This design was run with modified .lib files in place of the original ASAP7 PDK's. Gate delays, capacitances and power were changed (see the excerpt below), so these are not the results of the original ASAP7. The PDK's .lef, .gds and wire RC files are unchanged.

--- config.mk ---
export PLATFORM = asap7
export DESIGN_NAME = imem_loader
export DESIGN_NICKNAME = d
export VERILOG_FILES = /design/src/rtl/imem_loader.sv
export SDC_FILE = /design/constraint.sdc
export NUM_CORES = 1
export LEC_CHECK = 0
export BUFFER_PORTS_ARGS = -buffer_cell BUFx2_ASAP7_75t_R
export CORE_ASPECT_RATIO = 1.4
export CORE_UTILIZATION = 52
export CORNER = TC
export DETAILED_ROUTE_END_ITERATION = 6
export PLACE_DENSITY = 0.78
export SLEW_MARGIN = 10
export SYNTH_ARGS = -nofsm -noshare
export SYNTH_HDL_FRONTEND = slang
export SYNTH_SLANG_ARGS = --single-unit
export TC_NLDM_LIB_FILES = /design/modified/asap7sc7p5t_AO_RVT_TT_nldm_211120.lib /design/modified/asap7sc7p5t_INVBUF_RVT_TT_nldm_220122.lib /design/modified/asap7sc7p5t_OA_RVT_TT_nldm_211120.lib /design/modified/asap7sc7p5t_SIMPLE_RVT_TT_nldm_211120.lib /design/modified/asap7sc7p5t_SEQ_RVT_TT_nldm_220123.lib
--- constraint.sdc ---
# times in ps, capacitances in fF
create_clock -name clk -period 284 [get_ports clk]
set_clock_uncertainty 20 [all_clocks]
set_input_delay 56.8 -clock clk [delete_from_list [all_inputs] [get_ports clk]]
set_output_delay 56.8 -clock clk [all_outputs]
set_load 2 [all_outputs]
--- src/rtl/imem_loader.sv ---
// Byte-stream to instruction-memory writer: packs 4 bytes MSB-first into a word per write.
// Define IMEM_LOADER_CHECKSUM_EN to require a trailing XOR checksum word after the program.
module imem_loader #(
   parameter int ADDR_W = 8,
   parameter int DEPTH  = 256
) (
   input  logic              clk,
   input  logic              rst_n,
   input  logic              start,
   input  logic [ADDR_W:0]   num_words,
   input  logic              in_valid,
   input  logic [7:0]        in_data,
   output logic              in_ready,
   output logic              wr_en,
   output logic [ADDR_W-1:0] wr_addr,
   output logic [31:0]       wr_data,
   output logic              busy,
   output logic              done,
   output logic              error
);

   typedef enum logic [2:0] {
      S_IDLE,
      S_LOAD,
      S_WRITE,
`ifdef IMEM_LOADER_CHECKSUM_EN
      S_CHECK,
`endif
      S_DONE
   } state_t;

   localparam logic [ADDR_W:0] DEPTH_W = (ADDR_W+1)'(DEPTH);

   state_t            state, state_nxt;
   logic [1:0]        byte_cnt;
   logic [ADDR_W:0]   word_cnt;
   logic [ADDR_W:0]   word_cnt_inc;
   logic [ADDR_W:0]   count;
   logic [23:0]       word_q;
   logic [ADDR_W-1:0] wr_addr_q;
   logic [31:0]       wr_data_q;
   logic              error_q;
   logic              last_word;
   logic              byte_last;
`ifdef IMEM_LOADER_CHECKSUM_EN
   logic [31:0]       csum_q;
`endif

   assign word_cnt_inc = word_cnt + (ADDR_W+1)'(1);
   assign last_word    = (word_cnt_inc == count);
   assign byte_last    = in_valid && (byte_cnt == 2'd3);

   assign wr_addr = wr_addr_q;
   assign wr_data = wr_data_q;
   assign error   = error_q;

   always_ff @(posedge clk) begin
      if (!rst_n) state <= S_IDLE;
      else        state <= state_nxt;
   end

   always_comb begin
      state_nxt = state;
      in_ready  = 1'b0;
      wr_en     = 1'b0;
      busy      = 1'b1;
      done      = 1'b0;
      case (state)
         S_IDLE: begin
            busy = 1'b0;
            if (start) begin
               if (num_words == '0)          state_nxt = S_DONE;
               else if (num_words <= DEPTH_W) state_nxt = S_LOAD;
            end
         end
         S_LOAD: begin
            in_ready = 1'b1;
            if (byte_last) state_nxt = S_WRITE;
         end
         S_WRITE: begin
            wr_en = 1'b1;
            if (last_word) begin
`ifdef IMEM_LOADER_CHECKSUM_EN
               state_nxt = S_CHECK;
`else
               state_nxt = S_DONE;
`endif
            end else begin
               state_nxt = S_LOAD;
            end
         end
`ifdef IMEM_LOADER_CHECKSUM_EN
         S_CHECK: begin
            in_ready = 1'b1;
            if (byte_last) state_nxt = S_DONE;
         end
`endif
         S_DONE: begin
            done      = 1'b1;
            state_nxt = S_IDLE;
         end
         default: state_nxt = S_IDLE;
      endcase
   end

   // Address/data are captured with the 4th byte so they are valid throughout WRITE
   // and keep their last values afterwards.
   always_ff @(posedge clk) begin
      if (!rst_n) begin
         byte_cnt  <= '0;
         word_cnt  <= '0;
         count     <= '0;
         word_q    <= '0;
         wr_addr_q <= '0;
         wr_data_q <= '0;
         error_q   <= 1'b0;
`ifdef IMEM_LOADER_CHECKSUM_EN
         csum_q    <= '0;
`endif
      end else begin
         case (state)
            S_IDLE: begin
               if (start) begin
                  if (num_words <= DEPTH_W) begin
                     error_q  <= 1'b0;
                     count    <= num_words;
                     word_cnt <= '0;
                     byte_cnt <= '0;
`ifdef IMEM_LOADER_CHECKSUM_EN
                     csum_q   <= '0;
`endif
                  end else begin
                     error_q <= 1'b1;
                  end
               end
            end
            S_LOAD: begin
               if (in_valid) begin
                  word_q   <= {word_q[15:0], in_data};
                  byte_cnt <= byte_cnt + 2'd1;
                  if (byte_cnt == 2'd3) begin
                     wr_data_q <= {word_q, in_data};
                     wr_addr_q <= word_cnt[ADDR_W-1:0];
                  end
               end
            end
            S_WRITE: begin
               word_cnt <= word_cnt_inc;
`ifdef IMEM_LOADER_CHECKSUM_EN
               csum_q   <= csum_q ^ wr_data_q;
`endif
            end
`ifdef IMEM_LOADER_CHECKSUM_EN
            S_CHECK: begin
               if (in_valid) begin
                  word_q   <= {word_q[15:0], in_data};
                  byte_cnt <= byte_cnt + 2'd1;
                  if (byte_cnt == 2'd3 && {word_q, in_data} != csum_q) error_q <= 1'b1;
               end
            end
`endif
            default: ;
         endcase
      end
   end

endmodule
--- asap7_excerpts/config.mk ---
# Some lines of asap7/config.mk
# The design's config.mk overrides what is set with ?=.
export DONT_USE_CELLS          = *x1p*_ASAP7* *xp*_ASAP7*
export DONT_USE_CELLS          += SDF* ICG*
export IO_PLACER_H             ?= M4
export IO_PLACER_V             ?= M5
export PLACE_DENSITY ?= 0.60
export MIN_ROUTING_LAYER       ?= M2
export MIN_CLK_ROUTING_LAYER   ?= M4
export MAX_ROUTING_LAYER       ?= M7
--- asap7_excerpts/tech.lef ---
# Some lines of asap7/lef/asap7_tech_1x_201209.lef
LAYER M2
  TYPE ROUTING ;
  DIRECTION HORIZONTAL ;
  WIDTH 0.018 ;
  PITCH 0.045 0.036 ;
END M2
LAYER M3
  TYPE ROUTING ;
  DIRECTION VERTICAL ;
  PITCH 0.036 ;
  WIDTH 0.018 ;
END M3
LAYER M4
  TYPE ROUTING ;
  DIRECTION HORIZONTAL ;
  PITCH 0.048 ;
  WIDTH 0.024 ;
END M4
LAYER M5
  TYPE ROUTING ;
  DIRECTION VERTICAL ;
  PITCH 0.048 ;
  WIDTH 0.024 ;
END M5
LAYER M6
  TYPE ROUTING ;
  DIRECTION HORIZONTAL ;
  PITCH 0.064 ;
  WIDTH 0.032 ;
END M6
LAYER M7
  TYPE ROUTING ;
  DIRECTION VERTICAL ;
  PITCH 0.064 ;
  WIDTH 0.032 ;
  TYPE ROUTING ;
  DIRECTION VERTICAL ;
END M7
# Some lines of asap7/lef/asap7sc7p5t_28_R_1x_220121a.lef
SITE asap7sc7p5t
  CLASS CORE ;
  SIZE 0.054 BY 0.270 ;
END asap7sc7p5t
--- asap7_excerpts/setRC.tcl ---
# Some lines of asap7/setRC.tcl
# Resistance in kohm and capacitance in fF, per um of wire. Final timing uses extracted values instead.
set_layer_rc -layer M2 -resistance 4.62311E-02 -capacitance 1.84542E-01
set_layer_rc -layer M3 -resistance 3.63251E-02 -capacitance 1.53955E-01
set_layer_rc -layer M4 -resistance 2.03083E-02 -capacitance 1.89434E-01
set_layer_rc -layer M5 -resistance 1.93005E-02 -capacitance 1.71593E-01
set_layer_rc -layer M6 -resistance 1.18619E-02 -capacitance 1.76146E-01
set_layer_rc -layer M7 -resistance 1.25311E-02 -capacitance 1.47030E-01
set_wire_rc -signal -resistance 3.23151E-02 -capacitance 1.73323E-01
set_wire_rc -clock -resistance 5.13971E-02 -capacitance 1.44549E-01
--- asap7_excerpts/modified/cells.lib ---
/* modified .lib (not the original values) */
/* An excerpt, not the whole library; the values are the modified ones that the flow read. It holds,
   for a selection of cell families, the type with the most instances after synthesis (run 1). It
   also covers part of the worst setup path after synthesis (run 1). Some of that path's arcs have
   their delay table, with only the index points near the path's slews and loads. Where several
   tables fit an arc's edges, the slowest sets its delay; tables that set no delay on this path are
   left out. Further tables are examples, with their first few index points only. All files have the
   units and conditions of the first. Other cells, attributes and tables are omitted. */
/* /design/modified/asap7sc7p5t_AO_RVT_TT_nldm_211120.lib (modified) */
library (asap7sc7p5t_AO_RVT_TT_nldm_211120) {
  delay_model : table_lookup;
  capacitive_load_unit (1,ff);
  leakage_power_unit : "1pW";
  time_unit : "1ps";
  voltage_unit : "1V";
  nom_voltage : 0.7;
  lu_table_template (delay_template_7x7_x1) {
    variable_1 : input_net_transition;
    variable_2 : total_output_net_capacitance;
  }
  cell (AO21x1_ASAP7_75t_R) {
    area : 0.08748;
    leakage_power () {
      value : 93.4264;
    }
    pin (Y) {
      direction : output;
      function : "(A1 * A2) + (B)";
    }
    pin (A1) {
      direction : input;
      capacitance : 0.67835;
    }
    pin (A2) {
      direction : input;
      capacitance : 0.695424;
    }
    pin (B) {
      direction : input;
      capacitance : 0.696299;
    }
  }
  cell (AOI211x1_ASAP7_75t_R) {
    area : 0.17496;
    pin (Y) {
      direction : output;
      function : "(!A1 * !B * !C) + (!A2 * !B * !C)";
      timing () {
        related_pin : "A2";
        timing_sense : negative_unate;
        timing_type : combinational;
        cell_rise (delay_template_7x7_x1) {
          index_1 ("10, 20");
          index_2 ("0.72, 1.44, 2.88");
          values ( \
            "10.4008, 13.503, 19.5792", \
            "11.8664, 15.0168, 21.136" \
          );
        }
      }
    }
    pin (A1) {
      direction : input;
      capacitance : 1.00205;
    }
    pin (A2) {
      direction : input;
      capacitance : 1.10417;
    }
    pin (B) {
      direction : input;
      capacitance : 1.07442;
    }
    pin (C) {
      direction : input;
      capacitance : 1.17631;
    }
  }
}
/* /design/modified/asap7sc7p5t_INVBUF_RVT_TT_nldm_220122.lib (modified) */
library (asap7sc7p5t_INVBUF_RVT_TT_nldm_211120) {
  lu_table_template (delay_template_7x7_x1) {
    variable_1 : input_net_transition;
    variable_2 : total_output_net_capacitance;
  }
  cell (BUFx2_ASAP7_75t_R) {
    area : 0.0729;
    leakage_power () {
      value : 83.2199;
    }
    pin (Y) {
      direction : output;
      function : "A";
    }
    pin (A) {
      direction : input;
      capacitance : 0.550307;
    }
  }
  cell (BUFx6f_ASAP7_75t_R) {
    area : 0.1458;
    pin (Y) {
      direction : output;
      function : "A";
      timing () {
        related_pin : "A";
        timing_sense : positive_unate;
        timing_type : combinational;
        cell_fall (delay_template_7x7_x1) {
          index_1 ("5, 10, 20");
          index_2 ("2.88, 5.76");
          values ( \
            "17.4414, 19.9147", \
            "19.4544, 21.9298", \
            "23.3864, 25.8268" \
          );
        }
      }
    }
    pin (A) {
      direction : input;
      capacitance : 1.23896;
    }
  }
  cell (INVx1_ASAP7_75t_R) {
    area : 0.04374;
    leakage_power () {
      value : 39.9039;
    }
    pin (Y) {
      direction : output;
      function : "!A";
      timing () {
        related_pin : "A";
        timing_sense : negative_unate;
        timing_type : combinational;
        cell_rise (delay_template_7x7_x1) {
          index_1 ("5, 10");
          index_2 ("0.72, 1.44");
          values ( \
            "4.48965, 6.39681", \
            "5.65458, 7.55034" \
          );
        }
      }
    }
    pin (A) {
      direction : input;
      capacitance : 0.768711;
    }
  }
}
/* /design/modified/asap7sc7p5t_OA_RVT_TT_nldm_211120.lib (modified) */
library (asap7sc7p5t_OA_RVT_TT_nldm_211120) {
  lu_table_template (delay_template_7x7_x1) {
    variable_1 : input_net_transition;
    variable_2 : total_output_net_capacitance;
  }
  power_lut_template (power_template_7x7_x1) {
    variable_1 : input_transition_time;
    variable_2 : total_output_net_capacitance;
  }
  cell (OA211x2_ASAP7_75t_R) {
    area : 0.11664;
    leakage_power () {
      value : 128.341;
    }
    pin (Y) {
      direction : output;
      function : "(A1 * B * C) + (A2 * B * C)";
      timing () {
        related_pin : "A1";
        timing_sense : positive_unate;
        timing_type : combinational;
        cell_rise (delay_template_7x7_x1) {
          index_1 ("5, 10");
          index_2 ("1.44, 2.88");
          values ( \
            "17.1925, 19.9286", \
            "18.1133, 20.8528" \
          );
        }
      }
      internal_power () {
        related_pin : "C";
        when : "(!A1 * A2 * B)";
        rise_power (power_template_7x7_x1) {
          index_1 ("5, 10, 20");
          index_2 ("1.44, 2.88");
          values ( \
            "0.182451, 0.188444", \
            "0.18054, 0.186668", \
            "0.179179, 0.184837" \
          );
        }
      }
    }
    pin (A1) {
      direction : input;
      capacitance : 0.53202;
    }
    pin (A2) {
      direction : input;
      capacitance : 0.56343;
    }
    pin (B) {
      direction : input;
      capacitance : 0.429255;
    }
    pin (C) {
      direction : input;
      capacitance : 0.440855;
    }
  }
}
/* /design/modified/asap7sc7p5t_SIMPLE_RVT_TT_nldm_211120.lib (modified) */
library (asap7sc7p5t_SIMPLE_RVT_TT_nldm_211120) {
  lu_table_template (delay_template_7x7_x1) {
    variable_1 : input_net_transition;
    variable_2 : total_output_net_capacitance;
  }
  power_lut_template (power_template_7x7_x1) {
    variable_1 : input_transition_time;
    variable_2 : total_output_net_capacitance;
  }
  cell (AND2x2_ASAP7_75t_R) {
    area : 0.08748;
    leakage_power () {
      value : 88.3737;
    }
    pin (Y) {
      direction : output;
      function : "(A * B)";
      timing () {
        related_pin : "A";
        timing_sense : positive_unate;
        timing_type : combinational;
        cell_rise (delay_template_7x7_x1) {
          index_1 ("5, 10");
          index_2 ("1.44, 2.88");
          values ( \
            "18.6405, 22.0778", \
            "19.8025, 23.2294" \
          );
        }
      }
    }
    pin (A) {
      direction : input;
      capacitance : 0.589658;
    }
    pin (B) {
      direction : input;
      capacitance : 0.642113;
    }
  }
  cell (NAND2x1_ASAP7_75t_R) {
    area : 0.08748;
    leakage_power () {
      value : 98.5343;
    }
    pin (Y) {
      direction : output;
      function : "(!A) + (!B)";
      timing () {
        related_pin : "A";
        timing_sense : negative_unate;
        timing_type : combinational;
        cell_rise (delay_template_7x7_x1) {
          index_1 ("5, 10, 20");
          index_2 ("0.72, 1.44, 2.88");
          values ( \
            "6.84889, 8.80526, 12.621", \
            "7.98105, 10.0016, 13.8047", \
            "10.3955, 12.378, 16.2281" \
          );
        }
      }
      internal_power () {
        related_pin : "B";
        rise_power (power_template_7x7_x1) {
          index_1 ("5, 10");
          index_2 ("0.72, 1.44, 2.88");
          values ( \
            "0.215223, 0.223785, 0.230719", \
            "0.206756, 0.213464, 0.221223" \
          );
        }
      }
    }
    pin (A) {
      direction : input;
      capacitance : 1.43577;
    }
    pin (B) {
      direction : input;
      capacitance : 1.43598;
    }
  }
  cell (NOR2x1_ASAP7_75t_R) {
    area : 0.08748;
    leakage_power () {
      value : 86.9866;
    }
    pin (Y) {
      direction : output;
      function : "(!A * !B)";
      timing () {
        related_pin : "A";
        timing_sense : negative_unate;
        timing_type : combinational;
        cell_rise (delay_template_7x7_x1) {
          index_1 ("5, 10, 20");
          index_2 ("0.72, 1.44, 2.88");
          values ( \
            "11.1104, 14.469, 21.0856", \
            "12.9104, 16.2955, 22.9465", \
            "15.7682, 19.535, 26.2217" \
          );
        }
      }
    }
    pin (A) {
      direction : input;
      capacitance : 1.27173;
    }
    pin (B) {
      direction : input;
      capacitance : 1.29182;
    }
  }
  cell (OR2x2_ASAP7_75t_R) {
    area : 0.08748;
    leakage_power () {
      value : 96.119;
    }
    pin (Y) {
      direction : output;
      function : "(A) + (B)";
      timing () {
        related_pin : "B";
        timing_sense : positive_unate;
        timing_type : combinational;
        cell_fall (delay_template_7x7_x1) {
          index_1 ("20, 40");
          index_2 ("1.44, 2.88, 5.76");
          values ( \
            "26.2288, 29.5163, 34.9875", \
            "31.9355, 35.2722, 40.7713" \
          );
        }
      }
    }
    pin (A) {
      direction : input;
      capacitance : 0.684068;
    }
    pin (B) {
      direction : input;
      capacitance : 0.703031;
    }
  }
  cell (OR4x2_ASAP7_75t_R) {
    area : 0.11664;
    pin (Y) {
      direction : output;
      function : "(A) + (B) + (C) + (D)";
      timing () {
        related_pin : "D";
        timing_sense : positive_unate;
        timing_type : combinational;
        cell_fall (delay_template_7x7_x1) {
          index_1 ("10, 20, 40, 80");
          index_2 ("1.44, 2.88, 5.76, 11.52");
          values ( \
            "44.6251, 49.1534, 56.2668, 67.7719", \
            "46.4124, 50.9264, 58.0532, 69.5593", \
            "49.6404, 54.1661, 61.2692, 72.8097", \
            "55.0083, 59.6196, 66.844, 78.372" \
          );
        }
      }
    }
    pin (A) {
      direction : input;
      capacitance : 0.80224;
    }
    pin (B) {
      direction : input;
      capacitance : 0.744629;
    }
    pin (C) {
      direction : input;
      capacitance : 0.740237;
    }
    pin (D) {
      direction : input;
      capacitance : 0.763746;
    }
  }
  cell (OR5x1_ASAP7_75t_R) {
    area : 0.11664;
    pin (Y) {
      direction : output;
      function : "(A) + (B) + (C) + (D) + (E)";
      timing () {
        related_pin : "A";
        timing_sense : positive_unate;
        timing_type : combinational;
        cell_fall (delay_template_7x7_x1) {
          index_1 ("5, 10, 20");
          index_2 ("0.72, 1.44");
          values ( \
            "35.3348, 39.6989", \
            "36.0914, 40.4466", \
            "38.0796, 42.441" \
          );
        }
      }
    }
    pin (A) {
      direction : input;
      capacitance : 0.697492;
    }
    pin (B) {
      direction : input;
      capacitance : 0.63405;
    }
    pin (C) {
      direction : input;
      capacitance : 0.631808;
    }
    pin (D) {
      direction : input;
      capacitance : 0.632659;
    }
    pin (E) {
      direction : input;
      capacitance : 0.683024;
    }
  }
  cell (XNOR2x1_ASAP7_75t_R) {
    area : 0.17496;
    pin (Y) {
      direction : output;
      function : "(A * B) + (!A * !B)";
      timing () {
        related_pin : "A";
        timing_sense : positive_unate;
        timing_type : combinational;
        when : "B";
        cell_fall (delay_template_7x7_x1) {
          index_1 ("10, 20");
          index_2 ("0.72, 1.44, 2.88");
          values ( \
            "17.8405, 19.8915, 23.7619", \
            "20.8508, 22.9525, 26.8198" \
          );
        }
      }
    }
    pin (A) {
      direction : input;
      capacitance : 1.77789;
    }
    pin (B) {
      direction : input;
      capacitance : 1.77413;
    }
  }
  cell (XOR2x2_ASAP7_75t_R) {
    area : 0.16038;
    leakage_power () {
      value : 232.116;
    }
    pin (Y) {
      direction : output;
      function : "(A * !B) + (!A * B)";
    }
    pin (A) {
      direction : input;
      capacitance : 1.07738;
    }
    pin (B) {
      direction : input;
      capacitance : 1.13728;
    }
  }
}
/* /design/modified/asap7sc7p5t_SEQ_RVT_TT_nldm_220123.lib (modified) */
library (asap7sc7p5t_SEQ_RVT_TT_nldm_220123) {
  lu_table_template (delay_template_7x7) {
    variable_1 : input_net_transition;
    variable_2 : total_output_net_capacitance;
  }
  power_lut_template (passive_power_template_7x1) {
    variable_1 : input_transition_time;
  }
  cell (DFFHQNx1_ASAP7_75t_R) {
    area : 0.2916;
    leakage_power () {
      value : 206.763;
    }
    pin (QN) {
      direction : output;
      function : "IQN";
      timing () {
        related_pin : "CLK";
        timing_sense : non_unate;
        timing_type : rising_edge;
        cell_fall (delay_template_7x7) {
          index_1 ("5, 10, 20");
          index_2 ("0.72, 1.44");
          values ( \
            "30.8696, 34.4278", \
            "32.052, 35.6092", \
            "34.2766, 37.8348" \
          );
        }
      }
    }
    pin (CLK) {
      direction : input;
      capacitance : 0.564936;
      internal_power () {
        when : "(!D * !QN)";
        fall_power (passive_power_template_7x1) {
          index_1 ("5, 10, 20");
          values ( \
            "0.372994, 0.370763, 0.366929" \
          );
        }
      }
    }
    pin (D) {
      direction : input;
      capacitance : 0.664998;
    }
    ff (IQN,IQNN) {
      clocked_on : "CLK";
      next_state : "!D";
    }
  }
}
(results with the modified .lib)
# ---- Yosys cells after proc, flatten, opt, wreduce, memory -nomap -nowiden
# Cells that the tools add are included.
dict set report totals {
  latch_bits 0
  regBits 88
  rom_bits 0
  ram_bits 0
  mem_count 0
}
dict set report op_classes {
  reduce_logical 12
  n_eq_ne 10
  mux 18
  div 0
  addsub 2
  magnitude_cmp 1
  multipliers 0
  shifts 0
  bitwise 0
}
# operator count
set op_table {}
lappend op_table {{$mux 9} 2}
lappend op_table {{$pmux 9 s2} 1}
lappend op_table {{$mux 3} 4}
lappend op_table {{$reduce_and 3->1} 4}
lappend op_table {{$add 9x1->9 const B} 1}
lappend op_table {{$eq 9x9->1} 1}
lappend op_table {{$le 9x9->1 const B} 1}
lappend op_table {{$logic_not 9->1} 1}
lappend op_table {{$pmux 3 s3} 1}
lappend op_table {{$mux 2} 4}
lappend op_table {{$ne 2x2->1 const B} 4}
lappend op_table {{$eq 3x2->1 const B} 2}
lappend op_table {{$mux 1} 5}
lappend op_table {{$pmux 2 s2} 1}
lappend op_table {{$reduce_and 2->1} 2}
lappend op_table {{$reduce_and 4->1} 1}
lappend op_table {{$reduce_bool 2->1} 2}
lappend op_table {{$eq 3x1->1 const B} 1}
lappend op_table {{$logic_not 3->1} 1}
lappend op_table {{$ne 3x3->1 const B} 1}
lappend op_table {{$add 2x1->2 const B} 1}
lappend op_table {{$eq 2x2->1 const B} 1}
lappend op_table {{$logic_and 1x1->1} 1}

# ---- Logic depth before layout (Yosys ltp)
# Gate-level depths: netlist (run 1).
dict set report logic_depth {
  ltp_word 5
  mapped_depth 8
  mapped_depth_nobuf 7
}

# ---- Worst setup path after synthesis (run 1)
# Ideal clock, no wire load.
dict set report synth_path {
  path_type {register -> register}
  startpoint {reg word_cnt[3]}
  endpoint {reg state[1]}
  required_time_ps 250.0
  path_stages_with_launch 8
  setup_slack_ps -23.0
  t_arrival_ps 273.0
  path_buffers 1
  path_cell_list {DFFHQNx1 BUFx6f OR4x2 OR4x2 OR2x2 XNOR2x1 OR5x1 AOI211x1}
}
dict set report synth_between {
  elab_chain_len 4
}
# item line_no
set synth_rtl {}
lappend synth_rtl {{from (decl)} 36} ;# logic [ADDR_W:0] word_cnt;
lappend synth_rtl {{from (signal assigned)} 148} ;# word_cnt <= word_cnt_inc;
lappend synth_rtl {{$add 9x1->9} 49} ;# assign word_cnt_inc = word_cnt + (ADDR_W+1)'(1);
lappend synth_rtl {{$eq 9x9->1} 50} ;# assign last_word = (word_cnt_inc == count);
lappend synth_rtl {{$mux 2} 82} ;# if (last_word) begin
lappend synth_rtl {{$pmux 3 s3} 68} ;# case (state)
lappend synth_rtl {{to (signal assigned)} 59} ;# else state <= state_nxt;
lappend synth_rtl {{to (decl)} 34} ;# state_t state, state_nxt;
# Every way passes these cells.
# A chain may end at the register's enable or synchronous reset.

# ---- Final worst setup path (run 1)
dict set report layout_path {
  startpoint {reg word_cnt[1]}
  endpoint {reg state[1]}
}
# The elaborated chain is that of the path after synthesis.

# ---- The excerpt's cells in the synthesized netlist (run 1)
# lib_cell count area_um2
set synth_cells_by_type {}
lappend synth_cells_by_type {DFFHQNx1 87 25.369}
lappend synth_cells_by_type {INVx1 85 3.718}
lappend synth_cells_by_type {OA211x2 79 9.215}
lappend synth_cells_by_type {NAND2x1 71 6.211}
lappend synth_cells_by_type {BUFx2 28 2.041}
lappend synth_cells_by_type {AO21x1 14 1.225}
lappend synth_cells_by_type {OR2x2 11 0.962}
lappend synth_cells_by_type {AND2x2 8 0.700}
lappend synth_cells_by_type {XOR2x2 5 0.802}
lappend synth_cells_by_type {OR5x1 3 0.350}
lappend synth_cells_by_type {XNOR2x1 2 0.350}
lappend synth_cells_by_type {OR4x2 2 0.233}
lappend synth_cells_by_type {AOI211x1 1 0.175}
lappend synth_cells_by_type {BUFx6f 1 0.146}
lappend synth_cells_by_type {NOR2x1 1 0.087}
lappend synth_cells_by_type {{types not in the excerpt (10)} 43 4.534}
lappend synth_cells_by_type {total 441 56.118}

# ---- Worst setup path after synthesis (run 1), arc by arc
# Ideal clock, no wire load.
dict set report synth_launch {
  path_type {register -> register}
  launch_clock_arrival_ps 0.0
}
# lib_cell arc edges input_slew_ps output_load_fF cell_delay_ps t_out_ps
set synth_path_arcs {}
lappend synth_path_arcs {DFFHQNx1 {CLK to QN} {rise to fall} 0.0 1.24 32.3 32.3}
lappend synth_path_arcs {BUFx6f {A to Y} {fall to fall} 15.8 5.71 24.1 56.4}
lappend synth_path_arcs {OR4x2 {D to Y} {fall to fall} 12.4 6.21 57.6 114.0}
lappend synth_path_arcs {OR4x2 {D to Y} {fall to fall} 32.7 4.93 58.0 172.0}
lappend synth_path_arcs {OR2x2 {B to Y} {fall to fall} 28.5 2.76 31.7 203.7}
lappend synth_path_arcs {XNOR2x1 {A to Y} {fall to fall} 15.3 0.70 19.4 223.1}
lappend synth_path_arcs {OR5x1 {A to Y} {fall to fall} 10.8 1.10 38.6 261.7}
lappend synth_path_arcs {AOI211x1 {A2 to Y} {fall to rise} 18.3 0.66 11.4 273.0}
dict set report synth_capture {
  t_arrival_ps 273.0
  required_time_ps 250.0
  setup_slack_ps -23.0
}

(results with the modified .lib)
==> flow_metrics.tcl, run 1 <==
set metrics [dict create \
    status "finished, final reports clean" \
    total_power_uw 540.7 \
    r2r_start "word_cnt[1]$_SDFFE_PN0P_" \
    grt_pass1_vias 3743 \
    m2_length_um 366 \
    dpl.cell_count 584 \
    path_clk_slew_ps 31 \
    synth_cells 441 \
    clk_latency_ps 73 \
    p_leak_nw 53.73 \
    final_design_area_no_fill_um2 66.43 \
    tightest_slew_ps 101.3 \
    dr_wl_m3_um 529 \
    rsz0062_at_grt "yes" \
    setup_ws_ps 2.410 \
    cpLargestDelayFamily "simple AND/OR/NAND/NOR gates" \
    antenna_left 0 \
    maxSlewHeadroom_pct 68.34 \
    cp_max_fo 6 \
    htreeDepth 3 \
    drt-initial-drc-count 105 \
    crit_path_start "word_cnt[1]$_SDFFE_PN0P_" \
    cp.required_ps 328 \
    place_area_um2 63.07 \
    max_stage_delay_ps 49 \
    drc 0 \
    crit_top_cell "OR5x1" \
    rows 45 \
    cp-start-kind "flop" \
    yosys_warnings 1 \
    final_core_util_pct 62.50 \
    endpoint_kind "flop" \
    die_w_um 10.78 \
    overflow 0 \
    core_um2 106.3 \
    syn-cell-area_um2 56.12 \
    drtPass1Iterations 4 \
    cts_made_buffers 9 \
    diodes 0 \
    die_h_um 14.29 \
    layout.cells.non_filler 620 \
    critPathArrivalTime_ps 325 \
    cts-root-buf "BUFx4" \
    slowest_stage "OR5x1" \
    cts_tree "built" \
    synthXorXnorAreaFrac_pct 2.910 \
    drive_gt1_share_pct 43.96 \
    yosys.area_share.simple_pct 18.78 \
    synth_cell_types 25 \
    ys_ff_latch 87 \
    routed_via_density 6.400 \
    cts.sinks 87 \
    hold_path.class "input port to flop" \
    wl_m4_um 82 \
    cap_violations 0 \
    grt_pass1_wl_um 1651 \
    wl_um 1021 \
    detailed_place_hpwl_um 729 \
    setup_viol 0 \
    grt_max_degree 31 \
    io-pin-count 66 \
    crit_buf_inv 1 \
    synth-async-reset-ratio_pct 0 \
    hold_violations 0 \
    yosysSeqAreaShare_pct 45.21 \
    port_buffers 65 \
    min_period_ps 281.6 \
    path_cells "BUFx3 > XNOR2x2 > OR3x1 > OA21x2 > OR5x1 > OR5x1 > AOI211x1" \
    max_freq_mhz 3551 \
    track_usage_pct 8.294 \
    synth_nets 462 \
    place_ws_ps -3.025 \
    p_per_area_nw_per_um2 8140 \
    avgRoutedWirePerCell_um 1.647 \
    synth_ff_type "DFFHQNx1" \
    peakVddDrop_uv 2877 \
    gp_congestion 0.5485 \
    fin_crit_sh_pct 99.15 \
    syn_to_final_growth_pct 18.37 \
    synthAdderAreaFrac_pct 0 \
    synth_comb_area_leader "compound AO/OA/AOI/OAI gates" \
    synth_compound_area_share_pct 22.16 \
    avgSynthCellArea_um2 0.1273 \
    start_util_pct 52.80 \
    num_vias 3968 \
    final_nets 546 \
    critPathKind "flop to flop" \
    die_area_um2 154.0 \
    cts_max_path_buffers 2 \
    slew_violations 0 \
    min_from "start" \
]
[layer usage]
metal	vias to the layer above	track usage, %	share of wire (%)
M1	1615	-	-
M4	52	3.241	8.0
M5	0	3.438	4.1
M6	0	0	0
M7	-	0	0
M3	193	17.02	52
M2	2108	16.72	36
[cell usage in the layout, fill, tap and decap left out]
master	n
AND2x2	7
AND2x4	1
AND3x1	8
AND4x1	2
AO21x1	14
AO32x1	5
AOI211x1	1
AOI21x1	2
BUFx2	81
BUFx3	15
BUFx4	11
BUFx4f	3
BUFx6f	8
DFFHQNx1	87
INVx1	83
INVx2	2
INVx3	1
INVx4	1
NAND2x1	71
NOR2x1	1
OA211x2	79
OA21x2	3
OAI21x1	6
OR2x2	11
OR3x1	9
OR4x1	3
OR4x2	2
OR5x1	3
XNOR2x1	2
XNOR2x2	3
XOR2x2	5
[repair_timing]
item | CTS | global route
endpoints found under the hold margin | 17 | 0
setup buffers | 3 | 1
hold buffers | 17 | 0
setup endpoints to repair | 3 | 3
pin swaps | 2 | 1
gates resized for setup | 3 | 4
[kinds of logic (layout without fill, tap and decap cells)]
family,after synthesis,in the layout
and+or+nand+nor,118,118
AOI/OAI and AO/OA,110,110
xor gates and xnor gates,10,10
buffers and inverters,116,205
DFF,87,87
[cells in the mapped netlist (3+ instances only)]
| cell type | number | area share [%] |
|---|---|---|
| DFFHQNx1 | 87 | 45 |
| INVx1 | 85 | 6.6 |
| OA211x2 | 79 | 16 |
| NAND2x1 | 71 | 11 |
| BUFx2 | 28 | 3.6 |
| AO21x1 | 14 | 2.2 |
| OR2x2 | 11 | 1.7 |
| OR3x1 | 9 | 1.4 |
| AND2x2 | 8 | 1.2 |
| AND3x1 | 8 | 1.2 |
| OAI21x1 | 6 | 1.2 |
| AO32x1 | 5 | 1.0 |
| XOR2x2 | 5 | 1.4 |
| OA21x2 | 3 | 0.55 |
| OR4x1 | 3 | 0.55 |
| OR5x1 | 3 | 0.62 |
| XNOR2x2 | 3 | 0.86 |
[cell type report]
type                    instances  area [um2]
fillers                       566       39.86
repair buffers                104       8.384
clock inverters                 2      0.1604
well taps                      90       2.624
inverters                      85       3.747
flip-flops and latches         87       25.37
clock buffers                  14       1.473
multi-input cells             238       24.67
[path summary, 6_finish.rpt]
kind	slack (ps)	to	cells after the start
hold / removal	4	state[1]$_SDFFE_PN0P_	4
hold reg to reg	26	wr_data[27]$_SDFFE_PN0P_	2
setup / recovery	2	state[1]$_SDFFE_PN0P_	7
setup reg to reg	2	state[1]$_SDFFE_PN0P_	7
[tightest hold or removal path: stages]
cell	delay, ps
BUFx2	18
AO21x1	20
NAND2x1	8
AOI211x1	6
[power by group]
group	switching, mW	internal, mW
combinational	0.0399	0.0353
clock	0.136	0.0764
sequential	0.00940	0.244
total	0.185	0.356
[flip-flops by register name, summed over array words and instances (netlist names)]
name,cells
word_q,24
state,2
wr_data,32
error,1
wr_addr,8
word_cnt,9
byte_cnt,2
count,9
[stage by stage]
step,TNS (ps),hold WS [ps]
final,0,3.802
after global routing,-2.511,2.445
after CTS,0,1.463
after detailed placement,-3.025,29.56
after global placement,0,29.37
after floorplan,-28.75,28.68
Power figures use the tool's default switching activity.
==> run 2, diff against run 1 <==
Settings changed: PLACE_DENSITY 0.78 to 0.76.
(results with the modified .lib)
==> run 2 against run 1 <==
Fmax increased by 1.2%. Critical path depth decreased by 1. Highest routed layer unchanged. Worst setup slack improved by 3.5 ps. Count of clock-buffer cells in the layout decreased by 3. Largest power group unchanged. Total power decreased by 2.6%. Combinational power about the same. Utilization decreased by 0.27 points. Register-to-register slack improved by 3 ps. Sequential power about the same. Sequential share of layout area increased by 0.19 points. First-iteration DRC count increased by 22%.
==> flow_metrics.tcl, run 2 (same netlist as run 1, synthesis figures left out) <==
set metrics [dict create \
    fillCellCount 568 \
    critPathArrivalTime_ps 321 \
    hold_path.class "input port to flop" \
    cp.required_ps 327 \
    r2r_start "word_cnt[2]$_SDFFE_PN0P_" \
    cts_made_buffers 9 \
    cts.sinks 87 \
    tightest_slew_ps 156.0 \
    final_core_util_pct 62.22 \
    endpoint_kind "flop" \
    num_vias 3909 \
    place_ws_ps 8.444 \
    fin_crit_sh_pct 97.93 \
    die_area_um2 154.0 \
    htreeDepth 3 \
    antenna_left 0 \
    regArea_um2 25.38 \
    largest_reg_flops 32 \
    critPathKind "flop to flop" \
    setup_viol 0 \
    routed_via_density 6.346 \
    drive_gt1_share_pct 43.73 \
    fin_setup_tns_ps 0 \
    die_h_um 14.29 \
    hold_violations 0 \
    drt-initial-drc-count 128 \
    reg2reg_slack_ps 6 \
    setup_ws_ps 5.873 \
    r2r.worst_path.cells 6 \
    slew_violations 0 \
    min_period_ps 278.1 \
    avgRoutedWirePerCell_um 1.633 \
    wl_um 1006 \
    cap_violations 0 \
    clk_latency_ps 73 \
    peakVddDrop_uv 2530 \
    multi_input_area_um2 24.67 \
    grt_pass1_vias 3800 \
    min_from "start" \
    detailed_place_hpwl_um 720.7 \
    drtPass1Iterations 4 \
    p_per_area_nw_per_um2 7962 \
    status "finished, final reports clean" \
    cts_tree "built" \
    reg2reg_to "state[1]$_SDFFE_PN0P_" \
    gp_congestion 0.5466 \
    overflow 0 \
    syn_to_final_growth_pct 17.85 \
    rows 45 \
    hold_end "state[1]$_SDFFE_PN0P_" \
    diodes 0 \
    start_util_pct 52.80 \
    min_path_cells 4 \
    cts_max_path_buffers 2 \
    core_um2 106.3 \
    port_buffers 65 \
    grt_max_degree 71 \
    crit_path_start "word_cnt[2]$_SDFFE_PN0P_" \
    path_clk_slew_ps 31 \
    rsz0062_at_grt "no" \
    track_usage_pct 8.465 \
    max_freq_mhz 3595 \
    maxSlewHeadroom_pct 51.24 \
    io-pin-count 66 \
    drc 0 \
    grt_pass1_wl_um 1692 \
    p_leak_nw 53.64 \
    final_cell_mix "86 x DFFHQNx1, 83 x INVx1, 81 x BUFx2" \
    cts-root-buf "BUFx4" \
    final_nets 544 \
    die_w_um 10.78 \
    final_common_cell "DFFHQNx1" \
    cp-start-kind "flop" \
    cp_max_fo 4 \
]
run 2: cell types whose count changed in the layout (fill, tap and decap cells not counted), sizes merged:
cell | before | now
BUF | 118 | 113
INV | 87 | 88
run 2: worst max-delay path by stage:
stage                                       end  cells after the start
after floorplan           state[1]$_SDFFE_PN0P_                      7
after global placement    state[1]$_SDFFE_PN0P_                      7
after detailed placement  state[1]$_SDFFE_PN0P_                      7
after CTS                                 wr_en                      4
after global routing      state[1]$_SDFFE_PN0P_                      6
final                     state[1]$_SDFFE_PN0P_                      6
run 2: report_power, final:
group	total (mW)	internal [mW]	switching [mW]
logic	0.0749	0.0352	0.0397
clock network	0.198	0.0630	0.135
registers	0.253	0.244	0.00930
total	0.527	0.342	0.184
run 2: worst max-delay path, cell delays in order (launching register included):
cell and delay [ps]:
DFFHQNx1 41, OR4x2 52, BUFx3 29, AO32x1 23, OR5x1 45, OR5x1 47, AOI211x1 12
run 2: timing repair:
| item | in CTS | in global routing |
|---|---|---|
| hold buffers | 17 | 0 |
| setup buffers | 2 | 0 |
| gates resized for setup | 2 | 4 |
| hold endpoints to repair | 17 | 0 |
| endpoints found under the setup margin | 1 | 2 |
| cloned | 0 | 0 |
| pin swaps | 1 | 0 |
run 2: layout make-up:
type	count	share of cell area [%]
inverters	85	5.666
multi-input cells	238	37.30
clock inverters	3	0.3748
repair buffers	102	12.59
well taps	90	3.968
flip-flops and latches	87	38.38
clock buffers	11	1.720
run 2: through the flow:
step / hold WS [ps] / instance area, um2 / power [mW] / instances
2_1_floorplan: 28.68 / 56.21 / 0.3188 / 441
3_3_place_gp: 29.29 / 63.19 / 0.3321 / 584
3_5_place_dp: 29.43 / 63.19 / 0.3329 / 584
4_1_cts: 3.171 / 65.99 / 0.5277 / 616
5_1_grt: 0.8186 / 66.13 / 0.5437 / 616
6_report: 3.524 / 66.13 / 0.5266 / 616
run 2: routing by layer:
metal  GRT usage, %  vias to the layer above  wire length, um
M1                -                     1609                -
M2            16.75                     2091              354
M3            18.15                      163              539
M4            3.214                       46               74
M5            2.887                        0               38
M6                0                        0                0
M7                0                        -                0
==> run 3, diff against run 2 <==
Settings changed: CORE_UTILIZATION 52 to 57, PLACE_DENSITY 0.76 to 0.79.
Clock period 284 ps to 270 ps, I/O delays scaled along.
(results with the modified .lib)
==> run 3 against run 2 <==
Worst setup slack got worse by 9.4 ps. Count of clock-buffer cells in the layout increased by 1. Non-clock buffer count increased by 14. Final area increased by 2.2%. Total power increased by 9.1%. Critical path depth unchanged. Combinational power increased by 8.9%. The flow now finishes with violations (setup timing). Die area decreased by 7.4%. Largest power group unchanged.
==> flow_metrics.tcl, run 3 (same netlist as run 1, synthesis figures left out) <==
set metrics [dict create \
    grt_most_used_layer "M3" \
    fillCellCount 538 \
    grt_pass1_wl_um 1690 \
    intPower_uw 369.7 \
    p_per_area_nw_per_um2 8493 \
    cts-root-buf "BUFx4" \
    syn_to_final_growth_pct 20.50 \
    rows 43 \
    path_clk_slew_ps 34 \
    status "finished with violations" \
    slew_violations 0 \
    final_core_util_pct 70.04 \
    cp_max_fo 3 \
    min_period_ps 273.5 \
    p_leak_nw 55.67 \
    final_design_area_no_fill_um2 67.62 \
    grtUsagem3_pct 20.52 \
    layout.cells.non_filler 628 \
    cp-start-kind "flop" \
    cts_made_buffers 9 \
    place_ws_ps -3.598 \
    maxSlewHeadroom_pct 65.76 \
    swShare_pct 35.61 \
    cts_tree "built" \
    clk_latency_ps 75 \
    cts.sinks 87 \
    io-pin-count 66 \
    fin_crit_sh_pct 101.3 \
    p_clk_share_pct 39.4 \
    diodes 0 \
    die_h_um 13.74 \
    comb_power_share_pct 14.2 \
    place_area_um2 63.89 \
    hold_slack_ps 3.376 \
    setup_viol 1 \
    num_vias 4013 \
    wl_um 1038 \
    r2r_start "word_cnt[2]$_SDFFE_PN0P_" \
    die_w_um 10.39 \
    switchingPower_uw 204.5 \
    drt-initial-drc-count 91 \
    final_nets 558 \
    port_buffers 65 \
    cp.required_ps 313 \
    detailed_place_hpwl_um 743.7 \
    hold_path.class "input port to flop" \
    multi_input_area_um2 24.68 \
    peakVddDrop_uv 3953 \
    antenna_left 0 \
    drc 0 \
    rsz0062_at_grt "yes" \
    critPathArrivalTime_ps 317 \
    final_cell_mix "87 x DFFHQNx1, 82 x INVx1, 80 x BUFx2" \
    avgRoutedWirePerCell_um 1.653 \
    drtPass1Iterations 4 \
    start_util_pct 58.12 \
    routed_via_density 6.390 \
    htreeDepth 3 \
    gp_congestion 0.5597 \
    cap_violations 0 \
    track_usage_pct 9.023 \
    min_from "in_data[2]" \
    critPathKind "flop to flop" \
    endpoint_kind "flop" \
    p_seq_share_pct 46.4 \
    dpl.cell_count 590 \
    globalRoutem4Util_pct 2.786 \
    tightest_slew_ps 109.6 \
    overflow 0 \
    max_freq_mhz 3656 \
    cts_max_path_buffers 2 \
    final_common_cell "DFFHQNx1" \
    die_area_um2 142.7 \
    drive_gt1_share_pct 45.57 \
    violations "setup timing" \
    core_um2 96.55 \
    setup_ws_ps -3.548 \
    crit_path_start "word_cnt[2]$_SDFFE_PN0P_" \
    grtUsagem2_pct 16.31 \
    regArea_um2 25.37 \
    grt_max_degree 32 \
    hold_violations 0 \
    grt_pass1_vias 3903 \
    largest_reg_flops 32 \
]
run 3: area by class of cell:
| class | count | share of cell area, % |
|---|---|---|
| clock inverter | 4 | 0.5175 |
| tap | 86 | 3.708 |
| timing repair buffer | 116 | 14.36 |
| multi-input combinational | 238 | 36.50 |
| inverter | 85 | 5.563 |
| sequential | 87 | 37.52 |
| clock buffer | 12 | 1.833 |
run 3: critical path, stage by stage (launching register included):
cell      delay [ps]
DFFHQNx1          41
OR4x2             48
OR2x2             29
XNOR2x1           19
OR5x1             45
OR5x1             49
AOI211x1          12
run 3: repair_timing:
action	in CTS	in global routing
cloned	0	2
hold buffers	17	0
pin swaps	1	0
setup buffers	3	0
gates resized for setup	7	9
endpoints found under the hold margin	17	0
setup endpoints to repair	3	17
run 3: stage by stage:
stage	power [mW]	setup TNS [ps]
6_report	0.5743	-3.548
5_1_grt	0.5902	-17.02
4_1_cts	0.5746	-3.592
3_5_place_dp	0.3525	-38.88
3_3_place_gp	0.3516	-3.286
2_1_floorplan	0.3353	-56.75
run 3: path summary, 6_finish.rpt:
kind | to | slack, ps | cells past startpoint
worst min register to register | wr_data[27]$_SDFFE_PN0P_ | 25 | 2
worst max register to register | state[1]$_SDFFE_PN0P_ | -4 | 6
worst min-delay path | wr_data[2]$_SDFFE_PN0P_ | 3 | 3
worst max-delay path | state[1]$_SDFFE_PN0P_ | -4 | 6
run 3: layer usage:
| metal | vias to the layer above | wire (um) |
|---|---|---|
| M2 | 2149 | 357 |
| M5 | 0 | 44 |
| M7 | - | 0 |
| M1 | 1639 | - |
| M4 | 58 | 54 |
| M3 | 167 | 581 |
| M6 | 0 | 0 |
run 3: power groups by stage:
stage	combinational, mW	sequential (mW)	clock (mW)
after CTS	0.0812	0.267	0.227
after floorplan	0.0589	0.276	0
final	0.0816	0.267	0.226
after detailed placement	0.0748	0.278	0
after global placement	0.0741	0.278	0
after global routing	0.0852	0.267	0.238
